**src/rtl/sample_avg_spi_pkg.sv**
```systemverilog
// Shared definitions for the sample averager and its SPI frame transmitter.
//   CodeWidth  - width of one conversion code
//   FrameWidth - width of one SPI frame: {sequence, result}
//   SeqWidth   - width of the frame sequence number
//   tx_state_e - transmitter FSM states
package sample_avg_spi_pkg;

    localparam int unsigned CodeWidth  = 8;
    localparam int unsigned FrameWidth = 16;
    localparam int unsigned SeqWidth   = FrameWidth - CodeWidth;

    typedef enum logic [2:0] {
        StIdle,
        StLead,
        StShift,
        StTrail,
        StGap
    } tx_state_e;

endpackage

```
**src/rtl/spi_frame_tx.sv**
```systemverilog
// SPI mode-0 frame transmitter: clock divider, 16-bit shift register and framing FSM.
//   clk      - system clock
//   rst      - asynchronous active-low reset
//   start    - load frame and begin transmission (ignored unless idle)
//   frame    - frame to send, MSB first
//   spi_csn  - chip select, active-low (registered)
//   spi_clk  - SPI clock, idle low (registered)
//   spi_mosi - serial data, forced low while spi_csn is high (registered)
//   busy     - high in every state other than idle (registered)
module spi_frame_tx
    import sample_avg_spi_pkg::*;
#(
    parameter int unsigned CLK_DIV = 2
) (
    input  logic                  clk,
    input  logic                  rst,
    input  logic                  start,
    input  logic [FrameWidth-1:0] frame,
    output logic                  spi_csn,
    output logic                  spi_clk,
    output logic                  spi_mosi,
    output logic                  busy
);

    localparam logic [7:0] DivLast = 8'(CLK_DIV - 1);

    tx_state_e             state_q, state_d;
    logic [7:0]            div_q, div_d;
    logic [4:0]            half_q, half_d;
    logic [FrameWidth-1:0] shreg_q, shreg_d;
    logic                  csn_q, csn_d;
    logic                  sclk_q, sclk_d;
    logic                  mosi_q, mosi_d;
    logic                  busy_q, busy_d;
    logic                  tick;

    assign tick = (div_q == DivLast);

    always_comb begin
        state_d = state_q;
        div_d   = 8'd0;
        half_d  = half_q;
        shreg_d = shreg_q;

        if (state_q != StIdle) begin
            div_d = tick ? 8'd0 : div_q + 8'd1;
        end

        unique case (state_q)
            StIdle: begin
                if (start) begin
                    shreg_d = frame;
                    half_d  = 5'd0;
                    state_d = StLead;
                end
            end
            StLead: begin
                if (tick) begin
                    state_d = StShift;
                end
            end
            // 32 half-periods, even = low, odd = high. Leaving an odd half is a
            // falling edge: advance data there; the 16th fall enters TRAIL.
            StShift: begin
                if (tick) begin
                    half_d = half_q + 5'd1;
                    if (half_q[0]) begin
                        shreg_d = {shreg_q[FrameWidth-2:0], 1'b0};
                    end
                    if (half_q == 5'd31) begin
                        state_d = StTrail;
                    end
                end
            end
            StTrail: begin
                if (tick) begin
                    state_d = StGap;
                end
            end
            StGap: begin
                if (tick) begin
                    state_d = StIdle;
                end
            end
            default: state_d = StIdle;
        endcase

        // Outputs are decoded from next state so they land in flops.
        csn_d  = !(state_d inside {StLead, StShift, StTrail});
        sclk_d = (state_d == StShift) && half_d[0];
        mosi_d = !csn_d && shreg_d[FrameWidth-1];
        busy_d = (state_d != StIdle);
    end

    always_ff @(posedge clk or negedge rst) begin
        if (!rst) begin
            state_q <= StIdle;
            div_q   <= 8'd0;
            half_q  <= 5'd0;
            shreg_q <= '0;
            csn_q   <= 1'b1;
            sclk_q  <= 1'b0;
            mosi_q  <= 1'b0;
            busy_q  <= 1'b0;
        end else begin
            state_q <= state_d;
            div_q   <= div_d;
            half_q  <= half_d;
            shreg_q <= shreg_d;
            csn_q   <= csn_d;
            sclk_q  <= sclk_d;
            mosi_q  <= mosi_d;
            busy_q  <= busy_d;
        end
    end

    assign spi_csn  = csn_q;
    assign spi_clk  = sclk_q;
    assign spi_mosi = mosi_q;
    assign busy     = busy_q;

endmodule

```
**src/rtl/sample_avg_spi.sv**
```systemverilog
// Averages 2^N_AVG_LOG2 conversion codes and sends each average as a 16-bit SPI frame
// {sequence, result}. Results completing while a frame is in flight are dropped.
//   clk        - system clock
//   rst        - asynchronous active-low reset
//   code       - conversion code
//   code_valid - one-cycle strobe qualifying code
//   spi_csn    - SPI chip select, active-low
//   spi_clk    - SPI clock, mode 0
//   spi_mosi   - SPI data, MSB first
//   busy       - frame in flight
//   overrun    - sticky: a completed average was dropped
module sample_avg_spi
    import sample_avg_spi_pkg::*;
#(
    parameter int unsigned N_AVG_LOG2 = 2,
    parameter int unsigned CLK_DIV    = 2
) (
    input  logic                 clk,
    input  logic                 rst,
    input  logic [CodeWidth-1:0] code,
    input  logic                 code_valid,
    output logic                 spi_csn,
    output logic                 spi_clk,
    output logic                 spi_mosi,
    output logic                 busy,
    output logic                 overrun
);

    localparam int unsigned AccW = CodeWidth + N_AVG_LOG2;
    // Keep a 1-bit counter when averaging a single sample.
    localparam int unsigned CntW = (N_AVG_LOG2 > 0) ? N_AVG_LOG2 : 1;
    localparam logic [CntW-1:0] CntLast = CntW'((1 << N_AVG_LOG2) - 1);

    logic [AccW-1:0]      acc_q, acc_d, sum;
    logic [CntW-1:0]      cnt_q, cnt_d;
    logic [SeqWidth-1:0]  seq_q, seq_d;
    logic                 overrun_q, overrun_d;
    logic [CodeWidth-1:0] result;
    logic                 complete;
    logic                 start;
    logic                 tx_busy;

    assign sum      = acc_q + AccW'(code);
    assign result   = CodeWidth'(sum >> N_AVG_LOG2);
    assign complete = code_valid && (cnt_q == CntLast);
    assign start    = complete && !tx_busy;

    always_comb begin
        acc_d     = acc_q;
        cnt_d     = cnt_q;
        seq_d     = seq_q;
        overrun_d = overrun_q;

        if (code_valid) begin
            if (complete) begin
                acc_d = '0;
                cnt_d = '0;
            end else begin
                acc_d = sum;
                cnt_d = cnt_q + CntW'(1);
            end
        end

        if (start) begin
            seq_d = seq_q + SeqWidth'(1);
        end
        if (complete && tx_busy) begin
            overrun_d = 1'b1;
        end
    end

    always_ff @(posedge clk or negedge rst) begin
        if (!rst) begin
            acc_q     <= '0;
            cnt_q     <= '0;
            seq_q     <= '0;
            overrun_q <= 1'b0;
        end else begin
            acc_q     <= acc_d;
            cnt_q     <= cnt_d;
            seq_q     <= seq_d;
            overrun_q <= overrun_d;
        end
    end

    spi_frame_tx #(
        .CLK_DIV (CLK_DIV)
    ) u_tx (
        .clk      (clk),
        .rst      (rst),
        .start    (start),
        .frame    ({seq_q, result}),
        .spi_csn  (spi_csn),
        .spi_clk  (spi_clk),
        .spi_mosi (spi_mosi),
        .busy     (tx_busy)
    );

    assign busy    = tx_busy;
    assign overrun = overrun_q;

endmodule

```
**config.mk**
```make
export PLATFORM = ihp-sg13g2
export DESIGN_NAME = sample_avg_spi
export DESIGN_NICKNAME = d
export VERILOG_FILES = /design/src/rtl/sample_avg_spi_pkg.sv /design/src/rtl/spi_frame_tx.sv /design/src/rtl/sample_avg_spi.sv
export SDC_FILE = /design/constraint.sdc
export NUM_CORES = 1
export LEC_CHECK = 0
export ABC_AREA = 1
export CORE_ASPECT_RATIO = 0.75
export CORE_MARGIN = 24
export CORE_UTILIZATION = 45
export CTS_CLUSTER_SIZE = 7
export DETAILED_ROUTE_END_ITERATION = 6
export DONT_BUFFER_PORTS = 1
export GPL_ROUTABILITY_DRIVEN = 0
export PLACE_DENSITY = 0.63
export SLEW_MARGIN = 20
export SYNTH_ARGS = -nofsm -noshare
export SYNTH_HDL_FRONTEND = slang
export SYNTH_HIERARCHICAL = 1
export SYNTH_SLANG_ARGS = --single-unit
```
**constraint.sdc**
```tcl
create_clock -name clk -period 2.35 [get_ports clk]
set_input_delay 0.3525 -clock clk [delete_from_list [all_inputs] [get_ports clk]]
set_output_delay 0.3525 -clock clk [all_outputs]
set_load 0.05 [all_outputs]
```
**ihp-sg13g2_excerpts/config.mk**
```make
# Excerpt of ihp-sg13g2/config.mk
# A value set with ?= is a default, which the design's own settings replace.
export DONT_USE_CELLS += \
sg13g2_lgcp_1 \
sg13g2_sighold \
sg13g2_slgcp_1 \
sg13g2_dfrbp_2
export IO_PLACER_V ?= Metal2
export IO_PLACER_H ?= Metal3
export CORE_MARGIN ?= 17.5
export PLACE_DENSITY ?= 0.65
export MIN_ROUTING_LAYER    ?= Metal2
export MAX_ROUTING_LAYER    ?= Metal5
```
**ihp-sg13g2_excerpts/tech.lef**
```lef
# Excerpt of ihp-sg13g2/lef/sg13g2_tech.lef
LAYER Metal1
  TYPE ROUTING ;
  DIRECTION HORIZONTAL ;
  PITCH 0.42 ;
  WIDTH 0.16 ;
END Metal1
LAYER Metal2
  TYPE ROUTING ;
  DIRECTION VERTICAL ;
  PITCH 0.48 ;
  WIDTH 0.20 ;
END Metal2
LAYER Metal3
  TYPE ROUTING ;
  DIRECTION HORIZONTAL ;
  PITCH 0.42 ;
  WIDTH 0.20 ;
END Metal3
LAYER Metal4
  TYPE ROUTING ;
  DIRECTION VERTICAL ;
  PITCH 0.48 ;
  WIDTH 0.20 ;
END Metal4
LAYER Metal5
  TYPE ROUTING ;
  DIRECTION HORIZONTAL ;
  PITCH 0.42 ;
  WIDTH 0.20 ;
END Metal5
# Excerpt of ihp-sg13g2/lef/sg13g2_stdcell.lef
SITE CoreSite
  CLASS CORE ;
  SIZE 0.48 BY 3.78 ;
END CoreSite
```
**ihp-sg13g2_excerpts/setRC.tcl**
```tcl
# Excerpt of ihp-sg13g2/setRC.tcl
# Resistance in kohm and capacitance in pF, per um of wire. Final timing uses extracted values instead.
set_layer_rc -layer Metal2 -resistance 2.53519E-03 -capacitance 1.69121E-04
set_layer_rc -layer Metal3 -resistance 1.54329E-03 -capacitance 1.82832E-04
set_layer_rc -layer Metal4 -resistance 6.31424E-04 -capacitance 1.66454E-04
set_layer_rc -layer Metal5 -resistance 6.84051E-04 -capacitance 8.57431E-05
set_wire_rc -signal -resistance 2.07259E-03 -capacitance 1.73072E-04
set_wire_rc -clock -resistance 2.48603E-03 -capacitance 1.44812E-04
```
**ihp-sg13g2_excerpts/cells.lib**
```liberty
/* An excerpt, not the whole library; the values are those that the flow read. It holds, for a
   selection of cell families, the type with the most total area after synthesis of run 1. It also
   covers part of the worst setup path after layout of run 1. Some of that path's arcs have their
   delay table, in full. Everything else is left out. */
/* ihp-sg13g2/lib/sg13g2_stdcell_typ_1p20V_25C.lib */
library (sg13g2_stdcell_typ_1p20V_25C) {
  delay_model : table_lookup;
  capacitive_load_unit (1,pf);
  leakage_power_unit : "1pW";
  time_unit : "1ns";
  voltage_unit : "1V";
  nom_temperature : 25;
  nom_voltage : 1.2;
  operating_conditions (sg13g2_stdcell_typ_1p20V_25C) {
    process : 1;
    temperature : 25;
    voltage : 1.2;
  }
  lu_table_template (TIMING_DELAY_7x7ds1) {
    variable_1 : input_net_transition;
    variable_2 : total_output_net_capacitance;
  }
  cell (sg13g2_and2_1) {
    area : 9.072;
    pin (X) {
      direction : "output";
      function : "(A*B)";
      timing () {
        related_pin : "B";
        timing_sense : positive_unate;
        timing_type : combinational;
        cell_fall (TIMING_DELAY_7x7ds1) {
          index_1 ("0.0186, 0.0966, 0.174, 0.3294, 0.6408, 1.263, 2.5074");
          index_2 ("0.001, 0.0234, 0.039, 0.0648, 0.108, 0.18, 0.3");
          values ( \
            "0.0614448, 0.117965, 0.153018, 0.210706, 0.306659, 0.466508, 0.732921", \
            "0.0973659, 0.155017, 0.190214, 0.247848, 0.344, 0.503835, 0.770086", \
            "0.120862, 0.179861, 0.215178, 0.272913, 0.36892, 0.528953, 0.795142", \
            "0.154212, 0.216689, 0.252002, 0.309939, 0.406068, 0.566132, 0.832455", \
            "0.199945, 0.269128, 0.304506, 0.362277, 0.458214, 0.618285, 0.88465", \
            "0.256306, 0.336777, 0.373573, 0.431159, 0.526749, 0.68673, 0.952606", \
            "0.325908, 0.424188, 0.463893, 0.524454, 0.62005, 0.77953, 1.04597" \
          );
        }
      }
    }
    pin (A) {
      direction : "input";
      capacitance : 0.00254256;
    }
    pin (B) {
      direction : "input";
      capacitance : 0.00253612;
    }
  }
  cell (sg13g2_dfrbpq_1) {
    area : 48.9888;
    cell_leakage_power : 510.516;
    pin (Q) {
      direction : "output";
      function : "IQ";
    }
    pin (CLK) {
      direction : "input";
      capacitance : 0.00276968;
    }
    pin (D) {
      direction : "input";
      capacitance : 0.00141962;
    }
    pin (RESET_B) {
      direction : "input";
      capacitance : 0.00508666;
    }
    ff (IQ,IQN) {
      clear : "RESET_B'";
      clocked_on : "CLK";
      next_state : "D";
    }
  }
  cell (sg13g2_nand2_1) {
    area : 7.2576;
    cell_leakage_power : 81.2456;
    pin (Y) {
      direction : "output";
      function : "!(A*B)";
    }
    pin (A) {
      direction : "input";
      capacitance : 0.00288593;
    }
    pin (B) {
      direction : "input";
      capacitance : 0.00297812;
    }
  }
  cell (sg13g2_nand2_2) {
    area : 10.8864;
    pin (Y) {
      direction : "output";
      function : "!(A*B)";
      timing () {
        related_pin : "B";
        timing_sense : negative_unate;
        timing_type : combinational;
        cell_fall (TIMING_DELAY_7x7ds1) {
          index_1 ("0.0186, 0.0966, 0.174, 0.3294, 0.6408, 1.263, 2.5074");
          index_2 ("0.001, 0.0468, 0.078, 0.1296, 0.216, 0.36, 0.6");
          values ( \
            "0.0335398, 0.133185, 0.199677, 0.309473, 0.493418, 0.799786, 1.31017", \
            "0.0573555, 0.170153, 0.237361, 0.347459, 0.53152, 0.838136, 1.34871", \
            "0.0707263, 0.201703, 0.271956, 0.383336, 0.567648, 0.874229, 1.38559", \
            "0.0874377, 0.253501, 0.332187, 0.450887, 0.638709, 0.946017, 1.45676", \
            "0.109149, 0.33448, 0.431088, 0.567201, 0.771483, 1.08904, 1.60204", \
            "0.141235, 0.454795, 0.580609, 0.752435, 0.993675, 1.34648, 1.8855", \
            "0.190172, 0.620193, 0.797667, 1.02807, 1.33693, 1.76615, 2.37824" \
          );
        }
      }
    }
    pin (A) {
      direction : "input";
      capacitance : 0.00559162;
    }
    pin (B) {
      direction : "input";
      capacitance : 0.00571313;
    }
  }
  cell (sg13g2_nor2_1) {
    area : 7.2576;
    cell_leakage_power : 82.9235;
    pin (Y) {
      direction : "output";
      function : "!(A+B)";
    }
    pin (A) {
      direction : "input";
      capacitance : 0.00304068;
    }
    pin (B) {
      direction : "input";
      capacitance : 0.00291906;
    }
  }
  cell (sg13g2_o21ai_1) {
    area : 9.072;
    pin (Y) {
      direction : "output";
      function : "!((A1+A2)*B1)";
      timing () {
        related_pin : "A1";
        timing_sense : negative_unate;
        timing_type : combinational;
        cell_rise (TIMING_DELAY_7x7ds1) {
          index_1 ("0.0186, 0.0966, 0.174, 0.3294, 0.6408, 1.263, 2.5074");
          index_2 ("0.001, 0.0234, 0.039, 0.0648, 0.108, 0.18, 0.3");
          values ( \
            "0.0668415, 0.223627, 0.330984, 0.508018, 0.804765, 1.29807, 2.12143", \
            "0.0953483, 0.256032, 0.363672, 0.540956, 0.837477, 1.33134, 2.15476", \
            "0.113884, 0.283765, 0.391799, 0.569293, 0.86581, 1.36012, 2.18272", \
            "0.14018, 0.334521, 0.447091, 0.626565, 0.923634, 1.41808, 2.24234", \
            "0.177062, 0.419033, 0.545726, 0.737104, 1.04045, 1.5361, 2.35958", \
            "0.230108, 0.545586, 0.69841, 0.92049, 1.25197, 1.76604, 2.59242", \
            "0.311662, 0.729801, 0.929623, 1.20332, 1.59581, 2.17108, 3.04503" \
          );
        }
      }
    }
    pin (A1) {
      direction : "input";
      capacitance : 0.00337155;
    }
    pin (A2) {
      direction : "input";
      capacitance : 0.0033406;
    }
    pin (B1) {
      direction : "input";
      capacitance : 0.00320963;
    }
  }
  cell (sg13g2_xor2_1) {
    area : 14.5152;
    cell_leakage_power : 184.817;
    pin (X) {
      direction : "output";
      function : "(A^B)";
    }
    pin (A) {
      direction : "input";
      capacitance : 0.00574527;
    }
    pin (B) {
      direction : "input";
      capacitance : 0.00513561;
    }
  }
}
```
The excerpt's cells in the synthesized netlist of run 1

Cells by type:

| library cell     | number | total area (µm²) |
|---|---|---|
| dfrbpq_1         | 57     | 2792.4 |
| nand2_1          | 71     | 515.3 |
| nand2_2          | 26     | 283.0 |
| xor2_1           | 16     | 232.2 |
| nor2_1           | 25     | 181.4 |
| o21ai_1          | 14     | 127.0 |
| and2_1           | 2      | 18.1 |
| other types (21) | 109    | 987.0 |
| total            | 320    | 5136.6 |

Cell delays on the worst setup path of the routed design of run 1

Loads are pin plus wire capacitance. Wire resistance can move a delay away from a plain table lookup.

Path kind: register to register
Clock arrival at the launching flip-flop: 0.3266 ns

Arcs:

| library cell | pins     | edges        | input wire delay (ns) | input transition (ns) | fanout | output load (pF) | cell delay (ns) | arrival at the output (ns) |
|---|---|---|---|---|---|---|---|---|
| dfrbpq_1     | CLK -> Q | rise -> rise | 0.0000                | 0.0312                | 3      | 0.0155           | 0.2046          | 0.5312 |
| nand2_2      | B -> Y   | rise -> fall | 0.0001                | 0.0712                | 3      | 0.0143           | 0.0810          | 0.6123 |
| o21ai_1      | A1 -> Y  | fall -> rise | 0.0002                | 0.0567                | 2      | 0.0098           | 0.1432          | 0.7556 |
| nand2_1      | A -> Y   | rise -> fall | 0.0001                | 0.1290                | 1      | 0.0062           | 0.0868          | 0.8424 |
| nand2_2      | A -> Y   | fall -> rise | 0.0001                | 0.0638                | 2      | 0.0131           | 0.0523          | 0.8948 |
| nand2_2      | A -> Y   | rise -> fall | 0.0001                | 0.0434                | 1      | 0.0061           | 0.0463          | 0.9412 |
| nand2_2      | A -> Y   | fall -> rise | 0.0000                | 0.0452                | 2      | 0.0121           | 0.0448          | 0.9859 |
| nand2_2      | A -> Y   | rise -> fall | 0.0001                | 0.0427                | 1      | 0.0066           | 0.0474          | 1.0334 |
| nand2_2      | A -> Y   | fall -> rise | 0.0000                | 0.0428                | 2      | 0.0140           | 0.0470          | 1.0805 |
| nand2_2      | A -> Y   | rise -> fall | 0.0002                | 0.0451                | 1      | 0.0060           | 0.0466          | 1.1272 |
| nand2_2      | A -> Y   | fall -> rise | 0.0000                | 0.0418                | 2      | 0.0177           | 0.0526          | 1.1798 |
| nand2_2      | A -> Y   | rise -> fall | 0.0004                | 0.0539                | 1      | 0.0059           | 0.0489          | 1.2292 |
| nand2_2      | A -> Y   | fall -> rise | 0.0000                | 0.0420                | 2      | 0.0126           | 0.0445          | 1.2737 |
| nand2_2      | A -> Y   | rise -> fall | 0.0001                | 0.0428                | 1      | 0.0060           | 0.0459          | 1.3197 |
| nand2_2      | A -> Y   | fall -> rise | 0.0000                | 0.0412                | 3      | 0.0172           | 0.0516          | 1.3713 |
| nand3_1      | A -> Y   | rise -> fall | 0.0003                | 0.0512                | 2      | 0.0083           | 0.1003          | 1.4719 |
| and2_1       | B -> X   | fall -> fall | 0.0001                | 0.0936                | 1      | 0.0034           | 0.1021          | 1.5741 |
| nand2_1      | B -> Y   | fall -> rise | 0.0000                | 0.0237                | 1      | 0.0042           | 0.0374          | 1.6115 |
| nand3_1      | B -> Y   | rise -> fall | 0.0000                | 0.0458                | 1      | 0.0060           | 0.0933          | 1.7048 |

Data arrival time: 1.7049 ns
Required time: 2.5471 ns
Slack: 0.8422 ns

==> results of run 1 <==
-- cell usage in the layout, fill, tap and decap left out --
| master | n |
|---|---|
| nand3_1 | 23 |
| nor2_1 | 25 |
| a21o_1 | 2 |
| dfrbpq_1 | 57 |
| nor4_1 | 2 |
| inv_2 | 3 |
| nand4_1 | 2 |
| xnor2_1 | 7 |
| nand2b_1 | 1 |
| buf_8 | 16 |
| a21oi_2 | 1 |
| nor2b_2 | 1 |
| nand3b_1 | 1 |
| a21oi_1 | 5 |
| nand2_2 | 26 |
| nor2b_1 | 7 |
| inv_1 | 37 |
| nand2_1 | 71 |
| inv_4 | 1 |
| nor3_1 | 7 |
| o21ai_1 | 14 |
| and2_1 | 2 |
| and3_1 | 1 |
| xor2_1 | 16 |
| buf_1 | 7 |
| nor2_2 | 10 |
| buf_4 | 1 |
| nor3_2 | 1 |
-- final timing paths --
| path | from | endpoint | slack, ps | depth (start not counted) |
|---|---|---|---|---|
| hold reg to reg | cnt_q[1]$_DFFE_PN0P_ | cnt_q[1]$_DFFE_PN0P_ | 280 | 1 |
| setup / recovery | acc_q[0]$_DFFE_PN0P_ | u_tx/shreg_q[7]$_DFFE_PN0P_ | 840 | 18 |
| min in group asynchronous | rst | seq_q[1]$_DFFE_PN0P_ | 130 | 0 |
| hold / removal | code_valid | acc_q[7]$_DFFE_PN0P_ | 100 | 1 |
| setup reg to reg | acc_q[0]$_DFFE_PN0P_ | u_tx/shreg_q[7]$_DFFE_PN0P_ | 840 | 18 |
| max in group asynchronous | rst | acc_q[1]$_DFFE_PN0P_ | 2180 | 0 |
-- layout make-up --
class	instances	area [um^2]
fill	595	5160
sequential	57	2790
multi-input combinational	225	2100
clock buffer	17	392
inverter	34	196
timing repair buffer	7	50.8
clock inverter	7	38.1
-- power by group --
group	internal, mW	total [mW]	switching, mW
Combinational	0.241	0.612	0.371
Sequential	1.70	1.86	0.159
Clock	0.520	0.799	0.278
-- layer usage --
layer	share of wire, %	routed length, um	global-route usage, %	vias up
Metal1	-	-	-	1102
Metal2	51	3770	10.3	883
Metal3	48	3550	8.00	32
Metal4	1.6	118	0	2
Metal5	0.013	1	0	-
-- cell families (layout without fill, tap and decap cells) --
| logic type | count (synthesis) | count (layout) |
|---|---|---|
| compound gates | 22 | 22 |
| flops | 57 | 57 |
| buf+inv | 38 | 65 |
| simple gates | 180 | 180 |
| xor+xnor | 23 | 23 |
-- critical path, cell delays in order, from the launching register on --
cell and delay [ps]:
dfrbpq_1 200, nand2_2 80, o21ai_1 140, nand2_1 90, nand2_2 50, nand2_2 50
nand2_2 40, nand2_2 50, nand2_2 50, nand2_2 50, nand2_2 50, nand2_2 50
nand2_2 40, nand2_2 50, nand2_2 50, nand3_1 100, and2_1 100, nand2_1 40
nand3_1 90
-- stage by stage --
step / power, mW / utilization, % / cell area, um^2 / worst slack [ps] / cells
floorplan: 2.33 / - / 5140 / 884 / 320
global placement: 2.46 / 47.9 / 5130 / 725 / 323
detailed placement: 2.48 / 47.9 / 5130 / 682 / 323
CTS: 3.30 / 51.9 / 5560 / 832 / 347
global route: 3.45 / 51.9 / 5560 / 651 / 347
finish: 3.27 / 51.9 / 5560 / 842 / 347
-- flip-flops by register name (all words and copies together) (netlist names) --
signal	count
u_tx/spi_mosi	1
cnt_q	2
u_tx/spi_csn	1
seq_q	8
acc_q	10
u_tx/div_q	8
u_tx/busy	1
u_tx/spi_clk	1
u_tx/state_q	3
overrun	1
u_tx/shreg_q	16
u_tx/half_q	5
==> impl_metrics.env, run 1 <==
export IMPL_outcome="finished, violations left"
export IMPL_failed_checks="max-fanout violations"
export IMPL_die_h_um=141
export IMPL_numCtsBuffers=17
export IMPL_synthMuxAreaShare_pct=0
export IMPL_ant_nets=0
export IMPL_fin_crit_ps=1510
export IMPL_crit_fanout=3
export IMPL_synthXorXnorAreaFrac_pct=6.50
export IMPL_antenna_found_initial=0
export IMPL_drc=0
export IMPL_tns_ps=0
export IMPL_synth_fp_nets=331
export IMPL_post_route_period_util_pct=64.2
export IMPL_num_vias=2019
export IMPL_root_buffer="buf_4"
export IMPL_antenna_cells=0
export IMPL_synthSimpleGateAreaFrac_pct=30.2
export IMPL_netlist_area_leader_share_pct=54.4
export IMPL_syn_inst=320
export IMPL_worstMarginPinSlew_ps=281
export IMPL_clockBufferDepth=2
export IMPL_end_kind="flop"
export IMPL_grt_max_degree=58
export IMPL_yosys_most_used_dff="dfrbpq_1"
export IMPL_slew_headroom_pct=88.8
export IMPL_core_mm2=0.0107
export IMPL_syn_area_mm2=0.00514
export IMPL_maxCapViolCount=0
export IMPL_ys_top_cells_by_count="nand2_1 (71), dfrbpq_1 (57), inv_1 (30)"
export IMPL_synth_top_cell_by_area="dfrbpq_1"
export IMPL_synth_cell_types=28
export IMPL_clk_pin_slew_ps=30
export IMPL_fp_row_count=23
export IMPL_fmax_ghz=0.663
export IMPL_firstDrtPassIters=4
export IMPL_start_util_pct=47.9
export IMPL_ys_warn_count=4
export IMPL_ir_worst_vdd_uv=39900
export IMPL_via_per_inst=5.82
export IMPL_area_growth_pct=8.34
export IMPL_critical_path_class="reg2reg"
export IMPL_cts_htree_levels=4
export IMPL_drive_above_1_share_pct=17.3
export IMPL_cts_setup_buffers=0
export IMPL_cts_sinks=57
export IMPL_synth_seq_area_share_pct=54.4
export IMPL_synth_area_leaders="dfrbpq_1 (54%), nand2_1 (10%), nand2_2 (5.5%)"
export IMPL_power_density_mw_per_mm2=587
export IMPL_rsz0062_at_grt="no"
export IMPL_die_x_um=171
export IMPL_wire_per_inst_um=21.4
export IMPL_worst_clock_skew_ps=2.99
export IMPL_port_buffers=0
export IMPL_track_usage_pct=4.51
export IMPL_wl_mm=7.44
export IMPL_start_kind="flop"
export IMPL_clock_latency_ps=330
export IMPL_die_area_mm2=0.0241
export IMPL_synth_comb_area_leader="simple AND/OR/NAND/NOR gates"
export IMPL_setup_viol=0
export IMPL_timing_hold_violations_final=0
export IMPL_tapCellCount=0
export IMPL_cts_tree="done"
export IMPL_hp_class="in2reg"
export IMPL_maxSlewViolCount=0
export IMPL_synth_compound_area_share_pct=4.13
export IMPL_p_leak_nw=354
export IMPL_cts_resized=0
export IMPL_drv_fanout=1
export IMPL_grt_overflow=0
export IMPL_initialDrtViolationCount=99
export IMPL_worstPathRequired_ps=2550
export IMPL_dp_hpwl_mm=5.44
export IMPL_yosys_cell_count_top_type="nand2_1"
export IMPL_postCtsHoldBufs=0
export IMPL_grt_pass1_vias=2060
export IMPL_grt_pass1_wl_mm=12.0
export IMPL_io_pins=16
export IMPL_syn_avg_cell_area_um2=16.1
export IMPL_worstPathArrival_ps=1700
export IMPL_ys_ff_latch=57
export IMPL_whs_ps=95.3
export IMPL_fin_nets=353
Note: power is estimated with default switching activity, not from simulation.
==> run 2, diff against run 1 <==
==> constraint.sdc (replaced) <==
create_clock -name clk -period 1.6 [get_ports clk]
set_input_delay 0.24 -clock clk [delete_from_list [all_inputs] [get_ports clk]]
set_output_delay 0.24 -clock clk [all_outputs]
set_load 0.05 [all_outputs]
==> run 2 against run 1 <==
Against the previous run: the flow still finishes with violations (max-fanout violations); combinational power increased by 49%; first-iteration DRC count unchanged; sequential cell count unchanged; via count decreased by 1.2%; utilization increased by 0.39 points.
==> impl_metrics.env, run 2 (synthesis gave the netlist of run 1 again) <==
export IMPL_reg2reg_from="acc_q[0]$_DFFE_PN0P_"
export IMPL_r2r_end="u_tx/shreg_q[7]$_DFFE_PN0P_"
export IMPL_cts_resized=0
export IMPL_fin_util_pct=52.3
export IMPL_rsz0062_at_grt="no"
export IMPL_area_growth_pct=9.15
export IMPL_setup_viol=0
export IMPL_largestRegisters="u_tx/shreg_q: 16 flops, acc_q: 10 flops"
export IMPL_grt_overflow=0
export IMPL_worst_slack_ps=135
export IMPL_grt_max_degree=58
export IMPL_die_x_um=171
export IMPL_r2r_slack_ps=140
export IMPL_outcome="finished, violations left"
export IMPL_drv_fanout=1
export IMPL_start_util_pct=47.9
export IMPL_fin_nets=357
export IMPL_antenna_found_initial=0
export IMPL_maxSlewViolCount=0
export IMPL_layout_common_cells="nand2_1 (71), dfrbpq_1 (57), inv_1 (37), nand2_2 (26), nor2_1 (25)"
export IMPL_initialDrtViolationCount=99
export IMPL_drive_above_1_share_pct=17.7
export IMPL_tns_ps=0
export IMPL_cts_htree_levels=4
export IMPL_end_kind="flop"
export IMPL_grt_pass1_vias=2147
export IMPL_clockBufferDepth=2
export IMPL_die_h_um=141
export IMPL_failed_checks="max-fanout violations"
export IMPL_startpoint="acc_q[0]$_DFFE_PN0P_"
export IMPL_power_mw=4.79
export IMPL_ant_nets=0
export IMPL_die_area_mm2=0.0241
export IMPL_worst_clock_skew_ps=3.40
export IMPL_p_leak_nw=351
export IMPL_dp_slack_ps=95.1
export IMPL_start_kind="flop"
export IMPL_reg2regPathDepth=18
export IMPL_worstPathArrival_ps=1670
export IMPL_tapCellCount=0
export IMPL_fin_crit_ps=1460
export IMPL_antenna_cells=0
export IMPL_worstPathRequired_ps=1810
export IMPL_largest_reg_flops=16
export IMPL_slew_headroom_pct=89.7
export IMPL_dp_hpwl_mm=5.17
export IMPL_track_usage_pct=4.44
export IMPL_wl_mm=7.13
export IMPL_post_route_period_util_pct=91.6
export IMPL_clk_pin_slew_ps=30
export IMPL_root_buffer="buf_4"
export IMPL_largest_register="u_tx/shreg_q"
export IMPL_drc=0
export IMPL_final_common_cell="nand2_1"
export IMPL_wire_per_inst_um=20.3
export IMPL_n_fill_cell=604
export IMPL_power_density_mw_per_mm2=854
export IMPL_maxCapViolCount=0
export IMPL_io_pins=16
export IMPL_hp_class="in2async"
export IMPL_cts_tree="done"
export IMPL_worstMarginPinSlew_ps=257
export IMPL_numCtsBuffers=17
export IMPL_via_per_inst=5.68
export IMPL_grt_pass1_wl_mm=12.0
export IMPL_core_mm2=0.0107
export IMPL_timing_hold_violations_final=0
export IMPL_critical_path_class="reg2reg"
export IMPL_clock_latency_ps=330
export IMPL_port_buffers=0
export IMPL_crit_fanout=3
export IMPL_cts_sinks=57
export IMPL_firstDrtPassIters=4
export IMPL_endpoint="u_tx/shreg_q[7]$_DFFE_PN0P_"
export IMPL_num_vias=1995
export IMPL_fmax_ghz=0.683
export IMPL_fp_row_count=23
export IMPL_ir_worst_vdd_uv=17300
[run 2: cell count changes in the layout (fill, tap and decap cells not counted), sizes merged]
cell and delta:
buf +3, dlygate4sd3 +1
[run 2: stage by stage]
step,instance area (um^2),hold WS (ps),std cells
floorplan,5140,256,320
global placement,5160,266,326
detailed placement,5160,272,326
CTS,5610,30.6,351
global route,5610,20.8,351
finish,5610,19.1,351
[run 2: final cells by class]
cell class	count	area (um^2)	share of cell area [%]
clock inverters	7	38.1	0.680
multi-input cells	225	2100	37.4
flip-flops and latches	57	2790	49.8
repair buffers	11	92.5	1.65
inverters	34	196	3.50
clock buffers	17	392	6.99
[run 2: timing repair]
| item | 4_1_cts | 5_1_grt |
|---|---|---|
| setup buffers | 0 | 0 |
| hold endpoints to repair | 7 | 0 |
| hold buffers | 1 | 0 |
[run 2: critical path, stage by stage (launching register included)]
cell and delay (ps):
dfrbpq_1 200, nand2_2 80, o21ai_1 140, nand2_1 90, nand2_2 50, nand2_2 50, nand2_2 40, nand2_2 50
nand2_2 50, nand2_2 50, nand2_2 40, nand2_2 50, nand2_2 40, nand2_2 50, nand2_2 50, nand3_1 110
and2_1 100, nand2_1 40, nand3_1 70
[run 2: worst min path at each step]
| stage | from | to | slack [ps] |
|---|---|---|---|
| after floorplan | cnt_q[0]$_DFFE_PN0P_ | cnt_q[0]$_DFFE_PN0P_ | 260 |
| after global placement | cnt_q[0]$_DFFE_PN0P_ | cnt_q[0]$_DFFE_PN0P_ | 270 |
| after detailed placement | cnt_q[1]$_DFFE_PN0P_ | cnt_q[1]$_DFFE_PN0P_ | 270 |
| after CTS | rst | u_tx/half_q[4]$_DFFE_PN0P_ | 30 |
| after global routing | rst | u_tx/half_q[3]$_DFFE_PN0P_ | 20 |
| final | rst | u_tx/div_q[7]$_DFF_PN0_ | 20 |
[run 2: per-layer routing]
layer / share of wire, % / wire length [um] / vias to the layer above / GRT usage, %
Metal1: - / - / 1104 / -
Metal2: 50 / 3590 / 885 / 9.49
Metal3: 50 / 3530 / 6 / 8.34
Metal4: 0.098 / 7 / 0 / 0
Metal5: 0 / 0 / - / 0
[run 2: power breakdown]
group          internal, mW  switching [mW]  total, mW
sequential             2.49           0.200       2.69
combinational         0.365           0.546      0.911
clock                 0.764           0.416       1.18
==> run 3, diff against run 2 <==
--- a/config.mk
+++ b/config.mk
@@ -5,7 +5,6 @@
 export SDC_FILE = /design/constraint.sdc
 export NUM_CORES = 1
 export LEC_CHECK = 0
-export ABC_AREA = 1
 export CORE_ASPECT_RATIO = 0.75
 export CORE_MARGIN = 24
 export CORE_UTILIZATION = 45
==> run 3 against run 2 <==
Against the previous run: the flow still finishes with violations (max-fanout violations); critical path depth down 10; sequential share of layout area down 4.1 points; sequential cell count unchanged; clock power about the same; register-to-register slack hardly changed; non-clock buffer count rose by 8; sequential power is 4% higher; via count up 25%; power up 11%; critical endpoint unchanged; largest cell class unchanged.
==> impl_metrics.env, run 3 <==
export IMPL_drv_fanout=1
export IMPL_tapCellCount=0
export IMPL_post_route_period_util_pct=91.2
export IMPL_clockBufferDepth=2
export IMPL_clock_latency_ps=330
export IMPL_worst_clock_skew_ps=3.48
export IMPL_ir_worst_vdd_uv=6020
export IMPL_track_usage_pct=5.10
export IMPL_die_area_mm2=0.0260
export IMPL_syn_inst=345
export IMPL_wire_per_inst_um=24.8
export IMPL_fmax_ghz=0.685
export IMPL_maxCapViolCount=0
export IMPL_timing_hold_violations_final=0
export IMPL_numCtsBuffers=17
export IMPL_tns_ps=0
export IMPL_cts_sinks=57
export IMPL_cts_tree="done"
export IMPL_synth_fp_nets=356
export IMPL_p_leak_nw=416
export IMPL_clk_pin_slew_ps=30
export IMPL_dp_hpwl_mm=6.46
export IMPL_synthMuxAreaShare_pct=1.58
export IMPL_netlist_area_leader_share_pct=48.8
export IMPL_grt_max_degree=58
export IMPL_largest_register="u_tx/shreg_q"
export IMPL_io_pins=16
export IMPL_grt_overflow=0
export IMPL_firstDrtPassIters=4
export IMPL_via_per_inst=6.62
export IMPL_synth_compound_area_share_pct=12.5
export IMPL_start_kind="flop"
export IMPL_maxSlewViolCount=0
export IMPL_outcome="finished, violations left"
export IMPL_syn_area_mm2=0.00572
export IMPL_fin_crit_ps=1460
export IMPL_core_mm2=0.0123
export IMPL_yosys_cell_count_top_type="dfrbpq_1"
export IMPL_yosys_most_used_dff="dfrbpq_1"
export IMPL_route_metal4_wl_um=134
export IMPL_wl_metal3_mm=4.27
export IMPL_cts_htree_levels=4
export IMPL_die_x_um=178
export IMPL_synth_top_cell_by_area="dfrbpq_1"
export IMPL_synthSimpleGateAreaFrac_pct=22.1
export IMPL_antenna_found_initial=0
export IMPL_synth_comb_area_leader="simple AND/OR/NAND/NOR gates"
export IMPL_setup_viol=0
export IMPL_dp_slack_ps=115
export IMPL_drc=0
export IMPL_crit_fanout=6
export IMPL_failed_checks="max-fanout violations"
export IMPL_root_buffer="buf_4"
export IMPL_worstPathArrival_ps=1660
export IMPL_whs_ps=14.7
export IMPL_wl_mm=9.33
export IMPL_synth_seq_area_share_pct=48.8
export IMPL_n_fill_cell=708
export IMPL_fin_nets=383
export IMPL_synthXorXnorAreaFrac_pct=8.37
export IMPL_hp_class="in2async"
export IMPL_die_h_um=146
export IMPL_worstPathRequired_ps=1800
export IMPL_antenna_cells=0
export IMPL_grt_pass1_vias=2580
export IMPL_area_growth_pct=6.78
export IMPL_layout_common_cells="dfrbpq_1 (57), inv_1 (41), nand2_1 (34), o21ai_1 (30), nor2_1 (28)"
export IMPL_drt_metal2_wl_mm=4.93
export IMPL_fp_row_count=25
export IMPL_initialDrtViolationCount=176
export IMPL_end_kind="flop"
export IMPL_port_buffers=0
export IMPL_start_util_pct=46.6
export IMPL_num_vias=2497
export IMPL_largest_reg_flops=16
export IMPL_worst_slack_ps=140
export IMPL_drive_above_1_share_pct=8.22
export IMPL_critical_path_class="reg2reg"
export IMPL_ys_ff_latch=57
export IMPL_ys_warn_count=4
export IMPL_grt_pass1_wl_mm=15.3
export IMPL_slew_headroom_pct=88.8
export IMPL_power_density_mw_per_mm2=868
export IMPL_worstMarginPinSlew_ps=280
export IMPL_synth_cell_types=34
export IMPL_final_common_cell="dfrbpq_1"
export IMPL_synth_area_leaders="dfrbpq_1 (49%), o21ai_1 (4.8%), nand2_1 (4.3%)"
export IMPL_largestRegisters="u_tx/shreg_q: 16 flops, acc_q: 10 flops"
export IMPL_syn_avg_cell_area_um2=16.6
export IMPL_ant_nets=0
export IMPL_ys_top_cells_by_count="dfrbpq_1 (57), inv_1 (34), nand2_1 (34)"
-- run 3: cell count changes after synthesis, moves of 5 or more --
cell and delta:
mux2_1 +5, nand4_1 +5, o21ai_1 +16, nor4_2 +5, and3_1 +5, nand2_2 -24
a21oi_1 +5, nor2_2 -10, a21o_1 +5, xnor2_1 +10, a22oi_1 +19, nand3_1 -5
nand2_1 -37
-- run 3: final timing paths --
kind	from	end	slack, ps	cells after the start
max	acc_q[6]$_DFFE_PN0P_	u_tx/shreg_q[7]$_DFFE_PN0P_	140	8
min	rst	seq_q[6]$_DFFE_PN0P_	10	0
max reg2reg	acc_q[6]$_DFFE_PN0P_	u_tx/shreg_q[7]$_DFFE_PN0P_	140	8
min reg2reg	seq_q[7]$_DFFE_PN0P_	seq_q[7]$_DFFE_PN0P_	280	1
max in group asynchronous	rst	seq_q[0]$_DFFE_PN0P_	1550	0
min in group clk	code_valid	cnt_q[1]$_DFFE_PN0P_	30	2
-- run 3: stage by stage --
step                cell area [um^2]  utilization (%)  instances  total power, mW
floorplan                       5720                -        345             3.84
global placement                5640             45.9        349             4.05
CTS                             6090             49.5        374             5.31
global route                    6110             49.7        377             5.60
finish                          6110             49.7        377             5.31
detailed placement              5640             45.9        349             4.09
-- run 3: cell families after synthesis --
logic type / count (synthesis)
AO/OA/AOI/OAI: 70
XOR/XNOR: 33
buffers and inverters: 45
flip-flops: 57
multiplexers: 5
AND/OR/NAND/NOR: 135
-- run 3: worst max-delay path, cell delays in order, from the launching register on --
cell and delay [ps]:
dfrbpq_1 210, inv_1 90, nor2_1 250, nor4_2 150
o21ai_1 210, nand3_1 140, xnor2_1 120, a22oi_1 100
o21ai_1 70
-- run 3: routing by layer --
| layer | GRT usage [%] | part of all wire [%] |
|---|---|---|
| Metal2 | 12.3 | 53 |
| Metal3 | 8.49 | 46 |
| Metal4 | 0 | 1.4 |
| Metal5 | 0 | 0 |
-- run 3: area by class of cell --
type / instances / area, um^2 / share of cell area, %
flip-flops and latches: 57 / 2790 / 45.7
multi-input cells: 243 / 2560 / 41.8
repair buffers: 19 / 149 / 2.43
inverters: 34 / 185 / 3.03
clock inverters: 7 / 38.1 / 0.623
clock buffers: 17 / 392 / 6.41
-- run 3: repair_timing --
| action | 4_1_cts | 5_1_grt |
|---|---|---|
| hold buffers | 1 | 0 |
| resized for setup | 0 | 1 |
| endpoints found under the setup margin | 0 | 2 |
| endpoints found under the hold margin | 1 | 0 |
| setup buffers | 0 | 3 |
-- run 3: power breakdown --
| group | internal, mW | switching [mW] |
|---|---|---|
| registers | 2.54 | 0.259 |
| clock network | 0.765 | 0.432 |
| logic | 0.563 | 0.752 |
| total | 3.86 | 1.44 |
